## config.mk

```make
export PLATFORM = asap7
export DESIGN_NAME = quad_step_sequencer_flat
export DESIGN_NICKNAME = d
export VERILOG_FILES = /design/src/rtl/quad_step_sequencer_if.sv /design/src/rtl/quad_step_sequencer.sv /design/src/flat_wrapper.sv
export SDC_FILE = /design/constraint.sdc
export NUM_CORES = 1
export LEC_CHECK = 0
export ABC_AREA = 1
export BUFFER_PORTS_ARGS = -buffer_cell BUFx2_ASAP7_75t_R
export CAP_MARGIN = 10
export CORE_MARGIN = 1
export CORE_UTILIZATION = 50
export CORNER = BC
export DETAILED_ROUTE_END_ITERATION = 10
export GPL_ROUTABILITY_DRIVEN = 0
export PLACE_DENSITY = 0.77
export SYNTH_ARGS = -nofsm -noshare
export SYNTH_HDL_FRONTEND = slang
export SYNTH_SLANG_ARGS = --single-unit
export TNS_END_PERCENT = 20
```

## constraint.sdc

```tcl
# times in ps, capacitances in fF
create_clock -name clk -period 666 [get_ports clk]
set_input_delay 33.3 -clock clk [delete_from_list [all_inputs] [get_ports clk]]
set_output_delay 33.3 -clock clk [all_outputs]
set_load 1 [all_outputs]
```

## src/rtl/quad_step_sequencer_if.sv

```systemverilog
// Move-command channel for the quadrature step sequencer.
// The master side presents target and period with valid; the sequencer slave returns ready.
interface quad_step_sequencer_if #(
  parameter int unsigned POS_BITS = 16,
  parameter int unsigned DIV_BITS = 16
);
  logic                cmd_valid;
  logic                cmd_ready;
  logic [POS_BITS-1:0] cmd_target;
  logic [DIV_BITS-1:0] cmd_period;

  modport master (
    output cmd_valid,
    output cmd_target,
    output cmd_period,
    input  cmd_ready
  );

  modport slave (
    input  cmd_valid,
    input  cmd_target,
    input  cmd_period,
    output cmd_ready
  );
endinterface

```

## src/rtl/quad_step_sequencer.sv

```systemverilog
// Command-driven quadrature A/B generator: steps toward an absolute target,
// one quarter-step per programmed period, and pulses done when the move ends.
module quad_step_sequencer #(
  parameter int unsigned POS_BITS = 16,
  parameter int unsigned DIV_BITS = 16
) (
  input  logic                clk,
  input  logic                rst_n,
  quad_step_sequencer_if.slave cmd,
  input  logic                abort,
  output logic                quadA,
  output logic                quadB,
  output logic [POS_BITS-1:0] position,
  output logic                busy,
  output logic                done,
  output logic                aborted
);

  localparam logic [POS_BITS-1:0] HALF_RANGE = {1'b1, {(POS_BITS-1){1'b0}}};

  typedef enum logic [1:0] {
    S_IDLE   = 2'd0,
    S_RUN    = 2'd1,
    S_SETTLE = 2'd2
  } state_e;

  state_e              state_q, state_d;
  logic [DIV_BITS-1:0] cnt_q, cnt_d;
  logic [DIV_BITS-1:0] per_q, per_d;
  logic [POS_BITS-1:0] tgt_q, tgt_d;
  logic [POS_BITS-1:0] pos_q, pos_d;
  logic                a_q, a_d;
  logic                b_q, b_d;
  logic                done_q, done_d;
  logic                abt_q, abt_d;

  logic [DIV_BITS-1:0] per_eff;
  logic                step_rev;

  always_ff @(posedge clk or negedge rst_n) begin
    if (!rst_n) begin
      state_q <= S_IDLE;
      cnt_q   <= '0;
      per_q   <= '0;
      tgt_q   <= '0;
      pos_q   <= '0;
      a_q     <= 1'b0;
      b_q     <= 1'b0;
      done_q  <= 1'b0;
      abt_q   <= 1'b0;
    end else begin
      state_q <= state_d;
      cnt_q   <= cnt_d;
      per_q   <= per_d;
      tgt_q   <= tgt_d;
      pos_q   <= pos_d;
      a_q     <= a_d;
      b_q     <= b_d;
      done_q  <= done_d;
      abt_q   <= abt_d;
    end
  end

  always_comb begin
    state_d = state_q;
    cnt_d   = cnt_q;
    per_d   = per_q;
    tgt_d   = tgt_q;
    pos_d   = pos_q;
    a_d     = a_q;
    b_d     = b_q;
    done_d  = 1'b0;
    abt_d   = 1'b0;

    per_eff  = (cmd.cmd_period == '0) ? DIV_BITS'(1) : cmd.cmd_period;
    // Upper half of the modular distance means the target is closer going backwards.
    step_rev = (POS_BITS'(tgt_q - pos_q) >= HALF_RANGE);

    unique case (state_q)
      S_IDLE: begin
        if (cmd.cmd_valid) begin
          tgt_d   = cmd.cmd_target;
          per_d   = per_eff;
          cnt_d   = per_eff - DIV_BITS'(1);
          state_d = S_RUN;
        end
      end
      S_RUN: begin
        if (abort) begin
          state_d = S_IDLE;
          done_d  = 1'b1;
          abt_d   = 1'b1;
        end else if (pos_q == tgt_q) begin
          state_d = S_SETTLE;
          cnt_d   = per_q - DIV_BITS'(1);
        end else if (cnt_q == '0) begin
          // Gray walk: forward 00->10->11->01, reverse is the mirror.
          cnt_d = per_q - DIV_BITS'(1);
          if (step_rev) begin
            pos_d = pos_q - POS_BITS'(1);
            a_d   = b_q;
            b_d   = ~a_q;
          end else begin
            pos_d = pos_q + POS_BITS'(1);
            a_d   = ~b_q;
            b_d   = a_q;
          end
        end else begin
          cnt_d = cnt_q - DIV_BITS'(1);
        end
      end
      S_SETTLE: begin
        if (abort) begin
          state_d = S_IDLE;
          done_d  = 1'b1;
          abt_d   = 1'b1;
        end else if (cnt_q == '0) begin
          state_d = S_IDLE;
          done_d  = 1'b1;
        end else begin
          cnt_d = cnt_q - DIV_BITS'(1);
        end
      end
      default: begin
        state_d = S_IDLE;
      end
    endcase
  end

  assign cmd.cmd_ready = (state_q == S_IDLE);
  assign busy          = (state_q == S_RUN) || (state_q == S_SETTLE);
  assign quadA         = a_q;
  assign quadB         = b_q;
  assign position      = pos_q;
  assign done          = done_q;
  assign aborted       = abt_q;

endmodule

```

## src/flat_wrapper.sv

```systemverilog
// flat-port wrapper written by rule: the top's interface ports become plain ports
module quad_step_sequencer_flat 
#(
  parameter int unsigned POS_BITS = 16,
  parameter int unsigned DIV_BITS = 16
)
  (clk, rst_n, abort, quadA, quadB, position, busy, done, aborted, cmd_cmd_valid, cmd_cmd_target, cmd_cmd_period, cmd_cmd_ready);
  quad_step_sequencer_if #(.POS_BITS(POS_BITS), .DIV_BITS(DIV_BITS)) cmd_i ();
  input  logic clk;
  input  logic rst_n;
  input  logic abort;
  output logic quadA;
  output logic quadB;
  output logic [POS_BITS-1:0] position;
  output logic busy;
  output logic done;
  output logic aborted;
  input wire logic [$bits(cmd_i.cmd_valid)-1:0] cmd_cmd_valid;
  input wire logic [$bits(cmd_i.cmd_target)-1:0] cmd_cmd_target;
  input wire logic [$bits(cmd_i.cmd_period)-1:0] cmd_cmd_period;
  output wire logic [$bits(cmd_i.cmd_ready)-1:0] cmd_cmd_ready;
  assign cmd_i.cmd_valid = cmd_cmd_valid;
  assign cmd_i.cmd_target = cmd_cmd_target;
  assign cmd_i.cmd_period = cmd_cmd_period;
  assign cmd_cmd_ready = cmd_i.cmd_ready;
  quad_step_sequencer #(.POS_BITS(POS_BITS), .DIV_BITS(DIV_BITS)) u_core (.clk(clk), .rst_n(rst_n), .cmd(cmd_i), .abort(abort), .quadA(quadA), .quadB(quadB), .position(position), .busy(busy), .done(done), .aborted(aborted));
endmodule
```

* Word level (Yosys, flattened, before mapping) *
Index checks and enable logic that the tools add are counted.

cells by class
  reduce and logical (&&, ||, !) cells = 10
  add/sub/neg operators = 6
  bitwise logic cells = 4
  muxes and demuxes = 22
  equality and inequality tests = 9
  order comparisons = 1

operator list
  operator                                                    number
  2-to-1 mux 16 bit                                           8
  subtractor 16 x 1 -> 16 bit (second input constant)         4
  case mux 16 bit (3 select lines)                            1
  logical NOT 16 bit                                          2
  adder 16 x 1 -> 16 bit (second input constant)              1
  == test 16 bit                                              1
  greater-or-equal comparator 16 bit (second input constant)  1
  subtractor 16 bit                                           1
  2-to-1 mux 2 bit                                            5
  != test 2 bit (second input constant)                       4
  2-to-1 mux 1 bit                                            6
  != test 3 x 2 -> 1 bit (second input constant)              2
  case mux 2 bit (3 select lines)                             1
  AND reduction 5 bit                                         1
  NOT 1 bit                                                   4
  AND reduction 4 bit                                         1
  AND reduction 3 bit                                         1
  nonzero test 3 bit                                          1
  == test 2 x 1 -> 1 bit (second input constant)              1
  == test 2 bit (second input constant)                       1
  logical NOT 2 bit                                           1
  case mux 1 bit (2 select lines)                             1
  AND reduction 2 bit                                         1
  OR reduction 2 bit                                          1
  logical OR 1 bit                                            1

word-level totals
  word-level logic and storage cells = 61
  flip-flop bits (word level) = 70
  output and inout bits = 22
  input bits = 36

* Logic depth before layout (Yosys ltp) *
Gate-level depths: netlist of run 1.

  word-level depth = 5
  depth in mapped cells = 20
  gate-level depth less buffers = 18

* Worst setup path before layout of run 1 *
Ideal clock, no wire load.

  path kind = register -> register
  start point = register u_core.pos_q[1], in the netlist u_core.position[1]
  end point = register u_core.pos_q[8], in the netlist u_core.position[8]
  path slack = 335.8 ps
  setup time = 14.9 ps
  required time = 651.1 ps
  path buffers = 1
  data arrival time = 315.3 ps
  stages on the path, launching flop included = 20
  path through = DFFASRHQNx1 > INVx1 > NAND2x1 > NAND2x1 > AOI21x1 > NAND2x1 > AOI21x1 > OAI21x1 > NAND2x2 > BUFx6f > FAx1 > INVx1 > OAI21x1 > NOR2x1 > NAND2x1 > AOI21x1 > INVx1 > AOI21x1 > OAI21x1 > NAND2x1

between the ends
  longest elaborated chain between the ends = 3
  elaborated cells on any way between the ends = 8
  those cells by class = 3 x add/sub; 1 x order compare; 1 x eq/ne; 1 x mux; 1 x bitwise; 1 x reduce/logical

ends and longest elaborated chain
  element                                                                 line                                                  text
  start: declaration                                                      quad_step_sequencer.sv:31                             logic [POS_BITS-1:0] pos_q, pos_d;
  start signal: assignment                                                quad_step_sequencer.sv:56                             pos_q <= pos_d;
  subtractor 16 bit / == test 16 bit (equally long branches)              quad_step_sequencer.sv:77, quad_step_sequencer.sv:93
  greater-or-equal comparator 16 bit / NOT 1 bit (equally long branches)  -
  2-to-1 mux 16 bit / AND reduction 4 bit (equally long branches)         -

Several ways; a longest one is shown, not always the timed one.
A chain may end at the register's enable or synchronous reset.

* Final worst setup path of run 1 *
  start point = register u_core.pos_q[10], in the netlist u_core.position[10]
  end point = register u_core.pos_q[8], in the netlist u_core.position[8]

Same word-level chain as after synthesis.

==> results.ini, run 1 <==
[die]
floorplan.io_pins=58
start_util_pct=51.4
core_area_um2=186
fp.dieW_um=15.8
die_h_um=15.8
die-area_um2=250
rows=50

[timing]
setup_ws_ps=239
fin_setup_tns_ps=0
fmax_ghz=2.34
layout_min_cycle_time_ps=427
final_max_slew_viol_count=0
final.setup_skew_ps=3.28
period_share_pct=64.1
tightest_slew_ps=186
setup_viol=0
worst_slew_margin_rel_pct=42.0
grt_setup_unrepaired=no
hold_viol_final=0

[worst_setup_path]
worstPathArrival_ps=462
critPathMostFrequentCell=OAI21x1
r2r-end=u_core.position[8]
required_ps=701
slowest_delay_ps=69
rrSetupSlack_ps=239
rr_startpoint=u_core.position[10]
worstSetupStartpointType=flop
crit_type=reg2reg
setup.worst_path.end_class=flop
crit_chain=INVx3 -> NAND2x1 -> OAI21x1 -> INVx1 -> AOI21x1 -> OAI21x1 -> OAI21x1 -> NAND2x2 -> FAx1 -> INVx1 -> OAI21x1 -> NOR2x1 -> NAND2x1 -> AOI21x1 -> INVx1 -> AOI21x1 -> OAI21x1 -> NAND2x1
r2r_cells=18
cp_max_fo=19
cpMaxStageDelayCell=DFFASRHQNx1

[power]
vdd_drop_max_v=0.00231
powerDensity_mw_per_mm2=11200
p_total_mw=1.19
power.leakage_nw=59.7

[synthesis]
synthTopCellsByArea=DFFASRHQNx1, NOR2x1, AOI21x1, NAND2x1, XOR2x2
synth_top_area_share_pct=27.8
synth_area_um2=95.5
syn_area_per_cell_um2=0.125
ys_warn_count=1
yosysTopAreaCell=DFFASRHQNx1
ys_seq_area_share_pct=27.8
syn_inst=763
yosysUniqueCellTypes=38
ys_seq_elements=70

[route]
drt-total-wl_um=1790
first_pass_iters=4
num_vias=6599
wl_m2_um=713
viasPerCell=6.59
route.detailed.drc=0
drt_iter0_markers=129
drtAntennaViolNets=0
avgRoutedWirePerCell_um=1.78
route.m3.wl_um=859
m4_length_um=165

[clocking]
cts_max_level=3
clk_latency_ps=49
cts_tree=built
clock_sinks=70
post-cts-setup-buffers=0
cts-root-buf=BUFx4
clkTransAtPathRegs_ps=17
cts_buffers=9
clock_path_buffers=2

[worst_hold_path]
hold_path_class=in2reg
hold_start=cmd_cmd_period[14]
hold_end=u_core.per_q[14]
whs_path_depth=2

[finish]
postLayoutCellArea_um2=107
antenna_cells=0
stdcell_count=1001
final_nets=933
area_growth_pct=11.6
final_common_cell=NOR2x1
drive_gt1_share_pct=25.3
mostFrequentLayoutCells=NOR2x1, BUFx2, INVx1, NAND2x1, AOI21x1

[run]
cap_violations=0

[place]
dp_cells=954
post-place-ws_ps=247
post_dp_cell_area_um2=103
io_buffers=57
hpwlAfterDp_um=1390

[global_routing]
overflow=0
grt_max_degree=66
grt_pass1_vias=5988
grt_pass1_wl_um=2880
grt_usage_pct=8.99

[status]
status=finished clean

==> sequential cells by signal, summed over array words and instances, names as in the netlist <==
name             cells
u_core.position     16
u_core.aborted       1
u_core.cnt_q        16
u_core.quadB         1
u_core.state_q       2
u_core.quadA         1
u_core.tgt_q        16
u_core.per_q        16
u_core.done          1
==> worst max path at each step <==
stage,from,endpoint
6_report,u_core.position[10],u_core.position[8]
4_1_cts,u_core.position[10],u_core.position[8]
3_3_place_gp,u_core.position[5],u_core.position[8]
5_1_grt,u_core.position[10],u_core.position[8]
3_5_place_dp,u_core.position[10],u_core.position[8]
2_1_floorplan,u_core.position[1],u_core.position[8]
==> cell type report <==
class	count	area, um^2
Clock buffer	14	1.59
Clock inverter	2	0.175
Fill cell	1021	79.4
Inverter	92	4.36
Multi-Input combinational cell	563	61.3
Sequential cell	70	26.5
Tap cell	100	2.92
Tie cell	70	3.06
Timing Repair Buffer	90	6.59
==> routing by layer <==
| layer | track usage [%] | part of all wire (%) |
|---|---|---|
| M2 | 21.4 | 40 |
| M3 | 17.9 | 48 |
| M4 | 2.21 | 9.2 |
| M5 | 2.38 | 2.7 |
| M6 | 0 | 0 |
| M7 | 0 | 0 |
==> logic make-up after synthesis <==
logic type,share of synthesized area [%]
fa+ha+maj,0.214
compound gates,25.6
other cells,0.0458
flops,27.8
simple gates,26.1
xor+xnor,12.2
buf+inv,7.98
==> stage by stage <==
step	hold WS [ps]	utilization [%]
global placement	41.2	55.1
global route	0.428	57.3
detailed placement	41.8	55.1
finish	3.16	57.3
floorplan	16.4	-
CTS	0.444	57.3
==> synthesized netlist by cell type, drive strengths merged <==
cell type	count
TIEHI	1
AO32	1
INV	92
OA21	22
XOR2	54
FA	1
AO21	69
XNOR2	17
NOR2	121
OA211	1
OR3	1
AOI22	5
AND3	24
BUF	37
NOR3	4
AND2	17
DFFASRHQN	70
OR4	1
AOI21	71
AND5	1
AND4	5
NAND2	83
OAI21	46
AOI211	9
NAND3	6
OR2	4
==> power by group <==
group          switching (mW)  internal, mW
combinational           0.415         0.344
clock                  0.0583        0.0579
sequential             0.0832         0.234
==> worst max-delay path: cells and delay by family, from the launching register on <==
family | cells | cell delay, ps
buf+inv | 4 | 54
flops | 1 | 69
simple gates | 5 | 111
compound gates | 8 | 129
fa+ha+maj | 1 | 44
==> repair_timing <==
| action | CTS | global route |
|---|---|---|
| hold endpoints to repair | 31 | 1 |
| hold buffers | 30 | 1 |
| resized for setup | 0 | 0 |
(Power assumes the default switching activity.)
==> inputs of run 2 (changes only) <==
--- a/config.mk
+++ b/config.mk
@@ -13,7 +13,7 @@
 export CORNER = BC
 export DETAILED_ROUTE_END_ITERATION = 10
 export GPL_ROUTABILITY_DRIVEN = 0
-export PLACE_DENSITY = 0.77
+export PLACE_DENSITY = 0.8
 export SYNTH_ARGS = -nofsm -noshare
 export SYNTH_HDL_FRONTEND = slang
 export SYNTH_SLANG_ARGS = --single-unit
==> constraint.sdc (replaced) <==
# times in ps, capacitances in fF
create_clock -name clk -period 354 [get_ports clk]
set_input_delay 17.7 -clock clk [delete_from_list [all_inputs] [get_ports clk]]
set_output_delay 17.7 -clock clk [all_outputs]
set_load 1 [all_outputs]
==> run 2 against run 1 <==
Net effect: largest cell class unchanged; largest power group unchanged; highest routed layer unchanged; clock power grew 97%; routed wire length increased by 3.1%; final cell count is 6.5% higher; clock skew grew 0.62 ps; sequential share of layout area is 1.3 points lower; first-iteration DRC count shrank 9.3%; worst hold slack better by 0.67 ps; die area stayed put; setup slack worse by 230 ps; via count rose by 6.1%; critical path depth is 3 lower.
==> results.ini, run 2 (synthesis gave the netlist of run 1 again) <==
[finish]
antenna_cells=0  ; unchanged
mostFrequentLayoutCells=BUFx2, NOR2x1, INVx1, NAND2x1, AOI21x1
postLayoutCellArea_um2=112  ; +5.4%
n_fill_cell=1010  ; -1.1%
drive_gt1_share_pct=30.3  ; +5.0 points
final_nets=999  ; +7.1%
final_common_cell=BUFx2
area_growth_pct=17.6

[run]
cap_violations=0  ; unchanged

[timing]
fin_setup_tns_ps=0  ; unchanged
setup_viol=0  ; unchanged
period_share_pct=97.0  ; +33 points
final.setup_skew_ps=3.90  ; +0.622 ps
layout_min_cycle_time_ps=343  ; -83.8 ps
hold_viol_final=0  ; unchanged
grt_setup_unrepaired=yes
final_max_slew_viol_count=0  ; unchanged
fmax_ghz=2.91  ; +24%
worst_slew_margin_rel_pct=22.7  ; -19 points
tightest_slew_ps=247  ; +62.0 ps

[die]
floorplan.io_pins=58  ; unchanged
start_util_pct=51.4  ; unchanged
rows=50  ; unchanged
die_h_um=15.8  ; unchanged
fp.dieW_um=15.8  ; unchanged
die-area_um2=250  ; unchanged
core_area_um2=186  ; unchanged

[place]
post_dp_cell_area_um2=104  ; +1.8%
io_buffers=57  ; unchanged
hpwlAfterDp_um=1420  ; +2.0%

[global_routing]
grt_usage_pct=9.23  ; +0.24 points
grt_pass1_wl_um=3010  ; +4.3%
grt_pass1_vias=6471  ; +8.1%
overflow=0  ; unchanged
grt_max_degree=71  ; +7.6%

[worst_setup_path]
worstPathArrival_ps=378  ; -84 ps
crit_type=reg2reg
r2r-end=u_core.position[12]
cp_max_fo=11  ; -8
rrSetupSlack_ps=11  ; -228 ps
r2r_cells=15  ; -3
worstSetupStartpointType=flop
rr_startpoint=u_core.position[4]
required_ps=388  ; -312 ps
setup.worst_path.end_class=flop

[clocking]
cts-root-buf=BUFx4
clk_latency_ps=48  ; about the same
clkTransAtPathRegs_ps=19  ; +2 ps
clock_path_buffers=2  ; unchanged
clock_sinks=70  ; unchanged
cts_buffers=9  ; unchanged
cts_tree=built
cts_max_level=3  ; unchanged

[route]
drt-total-wl_um=1840  ; +3.1%
avgRoutedWirePerCell_um=1.73  ; -3.2%
route.detailed.drc=0  ; unchanged
drtAntennaViolNets=0  ; unchanged
first_pass_iters=4  ; unchanged
num_vias=7003  ; +6.1%
drt_iter0_markers=117  ; -9.3%
viasPerCell=6.57  ; -0.35%

[worst_hold_path]
whs_path_depth=4  ; +2
hold_path_class=in2reg
hold_end=u_core.tgt_q[5]
hold_start=cmd_cmd_target[5]

[status]
status=finished clean

[power]
p_total_mw=2.32  ; +94%
vdd_drop_max_v=0.00479  ; +110%
powerDensity_mw_per_mm2=20600  ; +84%
power.leakage_nw=65.0  ; +8.9%

==> run 2: changes by cell type in the layout (fill, tap and decap cells not counted), moves of 2 or more <==
cell,delta
BUFx2,+31
BUFx3,+26
BUFx6f,+6
BUFx12,+2
BUFx8,-2
==> run 2: routing by layer <==
metal,share of wire [%],routed length (um),GRT usage [%],vias to the layer above
M4,10,193,1.75,51
M3,49,896,18.6,410
M6,0,0,0,0
M1,-,-,-,2744
M7,0,0,0,-
M5,2.8,51,2.41,0
M2,38,701,22.2,3798
==> run 2: how the worst max path moves through the flow <==
stage | from | endpoint | slack, ps | cells past startpoint
after global routing | u_core.position[11] | u_core.position[14] | -0.2 | 15
after detailed placement | u_core.position[9] | u_core.position[8] | 6 | 17
after CTS | u_core.position[9] | u_core.position[8] | 5 | 17
after global placement | u_core.position[9] | u_core.position[8] | 12 | 17
final | u_core.position[4] | u_core.position[12] | 11 | 15
after floorplan | u_core.position[1] | u_core.position[8] | 24 | 19
==> run 2: critical path, cell delays in order (launching register included) <==
cell	delay, ps
DFFASRHQNx1	62
XOR2x2	31
NOR2x1	9
NAND2x1	10
NOR2x1	10
OAI21x1	22
NAND3x2	15
BUFx3	28
AOI21x1	16
NOR2x1	24
NAND2x1	28
NOR2x1	16
NAND3x1	15
NAND2x1	10
XOR2x2	20
OAI21x1	8
==> run 2: cell type report <==
cell class	count	area [um^2]	share of cell area [%]
timing repair buffer	155	12.2	10.9
inverter	92	4.36	3.88
clock inverter	2	0.160	0.143
clock buffer	13	1.63	1.45
sequential	70	26.5	23.6
tap	100	2.92	2.60
tie	70	3.06	2.73
multi-input combinational	564	61.5	54.7
==> run 2: what timing repair did <==
item	in CTS	in global routing
hold buffers	63	0
endpoints found under the hold margin	33	0
setup endpoints to repair	0	12
setup buffers	0	12
gates resized for setup	0	2
==> run 2: metrics by stage <==
| step | utilization, % | hold WS, ps | setup slack, ps | cells |
|---|---|---|---|---|
| global route | 60.4 | 1.74 | -0.208 | 1066 |
| finish | 60.4 | 3.83 | 10.7 | 1066 |
| global placement | 56.2 | 32.5 | 12.3 | 975 |
| detailed placement | 56.2 | 32.6 | 6.41 | 975 |
| CTS | 59.6 | 2.34 | 4.53 | 1053 |
| floorplan | - | 0.797 | 23.8 | 832 |
==> run 2: report_power, final <==
part / internal [mW] / total (mW) / switching [mW] / leakage, nW
registers: 0.441 / 0.588 / 0.146 / 8.21
logic: 0.691 / 1.50 / 0.809 / 55.4
clock network: 0.118 / 0.228 / 0.111 / 1.45
==> inputs of run 3 (changes only) <==
--- a/config.mk
+++ b/config.mk
@@ -13,7 +13,7 @@
 export CORNER = BC
 export DETAILED_ROUTE_END_ITERATION = 10
 export GPL_ROUTABILITY_DRIVEN = 0
-export PLACE_DENSITY = 0.8
+export PLACE_DENSITY = 0.77
 export SYNTH_ARGS = -nofsm -noshare
 export SYNTH_HDL_FRONTEND = slang
 export SYNTH_SLANG_ARGS = --single-unit
==> constraint.sdc (replaced) <==
# times in ps, capacitances in fF
create_clock -name clk -period 380 [get_ports clk]
set_input_delay 19 -clock clk [delete_from_list [all_inputs] [get_ports clk]]
set_output_delay 19 -clock clk [all_outputs]
set_load 1 [all_outputs]
==> run 3 against run 2 <==
Net effect: the flow now finishes with violations (negative hold slack); total power decreased by 8.7%; sequential share of layout area grew 0.53 points; critical path depth increased by 2; sequential cell count is the same; core utilization decreased by 1.3 points; register-to-register slack improved by 9 ps; global-route usage up 0.24 points; via count down 2.8%; routed wire length increased by 0.54%.
==> results.ini, run 3 (synthesis gave the netlist of run 1 again) <==
[power]
vdd_drop_max_v=0.00469  ; -2.0%
power.leakage_nw=62.2  ; -4.4%
p_total_mw=2.11  ; -8.7%
powerDensity_mw_per_mm2=19200  ; -6.7%

[timing]
tightest_slew_ps=157  ; -90.3 ps
setup_ws_ps=19.4  ; +8.74 ps
fmax_ghz=2.77  ; -4.8%
grt_setup_unrepaired=no
setup_viol=0  ; unchanged
worst_slew_margin_rel_pct=50.9  ; +28 points
fin_setup_tns_ps=0  ; unchanged
final.setup_skew_ps=3.20  ; -0.699 ps
hold_viol_final=1  ; +1
hold_ws_ps=-0.923  ; -4.76 ps
layout_min_cycle_time_ps=361  ; +17.3 ps
period_share_pct=94.9  ; -2.1 points
final_max_slew_viol_count=0  ; unchanged

[die]
fp.dieW_um=15.8  ; unchanged
floorplan.io_pins=58  ; unchanged
core_area_um2=186  ; unchanged
die_h_um=15.8  ; unchanged
die-area_um2=250  ; unchanged
start_util_pct=51.4  ; unchanged
rows=50  ; unchanged

[finish]
mostFrequentLayoutCells=BUFx2, NOR2x1, INVx1, NAND2x1, AOI21x1
final_common_cell=BUFx2
final_util_pct=59.1  ; -1.3 points
stdcell_count=1044  ; -2.1%
area_growth_pct=15.0
antenna_cells=0  ; unchanged
final_nets=976  ; -2.3%
n_fill_cell=992  ; -1.8%
seqCellArea_um2=26.5  ; unchanged
postLayoutCellArea_um2=110  ; -2.2%
multi_input_area_um2=61.3  ; -0.24%
drive_gt1_share_pct=28.7  ; -1.6 points

[clocking]
cts_max_level=3  ; unchanged
clock_path_buffers=2  ; unchanged
cts_resized=0  ; unchanged
cts-root-buf=BUFx4
post-cts-setup-buffers=0  ; unchanged
clk_latency_ps=48  ; about the same
clock_sinks=70  ; unchanged
clkTransAtPathRegs_ps=18  ; about the same
cts_tree=built
cts_buffers=9  ; unchanged

[global_routing]
grt_usage_pct=9.48  ; +0.24 points
grt_pass1_vias=6410  ; -0.94%
grt_max_degree=42  ; -41%
grt_pass1_wl_um=3060  ; +1.8%
overflow=0  ; unchanged

[run]
cap_violations=0  ; unchanged

[route]
route.detailed.drc=0  ; unchanged
first_pass_iters=3  ; -1
wl_m2_um=723  ; +3.1%
drt-total-wl_um=1850  ; +0.54%
num_vias=6807  ; -2.8%
avgRoutedWirePerCell_um=1.77  ; +2.7%
drtAntennaViolNets=0  ; unchanged
route.m3.wl_um=926  ; +3.3%
m4_length_um=163  ; -16%
drt_iter0_markers=77  ; -34%
viasPerCell=6.52  ; -0.75%

[place]
post-place-ws_ps=23.4  ; +17.0 ps
post_dp_cell_area_um2=103  ; -0.98%
dp_cells=964  ; -1.1%
io_buffers=57  ; unchanged
hpwlAfterDp_um=1420  ; +0.57%

[worst_setup_path]
worstPathArrival_ps=395  ; +17 ps
setup.worst_path.end_class=flop
crit_type=reg2reg
r2r_cells=17  ; +2
cp_max_fo=15  ; +4
worstSetupStartpointType=flop
required_ps=414  ; +26 ps

[status]
violations=negative hold slack
status=finished, violations left

[worst_hold_path]
hold_path_class=in2async

## run 3: changes by cell type in the layout (fill, tap and decap cells not counted), sizes merged
| cell | before | now |
|---|---|---|
| NAND2 | 84 | 83 |
| BUF | 168 | 147 |
## run 3: layout make-up
cell class / instances / share of cell area (%)
well taps: 100 / 2.65
tie cells: 70 / 2.79
clock inverters: 2 / 0.146
clock buffers: 14 / 1.50
multi-input cells: 563 / 55.8
inverters: 92 / 3.97
flip-flops and latches: 70 / 24.2
repair buffers: 133 / 8.98
## run 3: metal layers
metal	part of all wire [%]	global-route usage [%]
M2	39	22.6
M3	50	19.5
M4	8.8	2.11
M5	2.1	1.92
M6	0	0
M7	0	0
## run 3: where the power goes
part / internal [mW] / switching (mW)
Sequential: 0.410 / 0.145
Clock: 0.107 / 0.104
Combinational: 0.612 / 0.736
## run 3: critical path: stages (launching register included)
cell	delay, ps
DFFASRHQNx1	70
INVx3	20
NOR2x1	12
OAI21x1	14
OAI21x1	13
OAI21x1	24
NAND3x2	13
NAND2x2	35
FAx1	39
INVx1	17
OAI21x1	14
NOR2x1	10
NAND2x1	11
AOI21x1	14
INVx1	9
AOI21x1	10
OAI21x1	9
NAND2x1	9
## run 3: final timing paths
check	start	to	slack (ps)
setup / recovery	u_core.position[6]	u_core.position[8]	19
hold / removal	rst_n	u_core.per_q[11]	-0.9
setup reg to reg	u_core.position[6]	u_core.position[8]	19
hold reg to reg	u_core.cnt_q[13]	u_core.cnt_q[13]	42
max in group asynchronous	rst_n	u_core.tgt_q[11]	290
min in group clk	cmd_cmd_period[0]	u_core.per_q[0]	5
## run 3: timing repair
item	CTS	global route
hold buffers	64	0
hold endpoints to repair	51	0
setup endpoints to repair	0	0
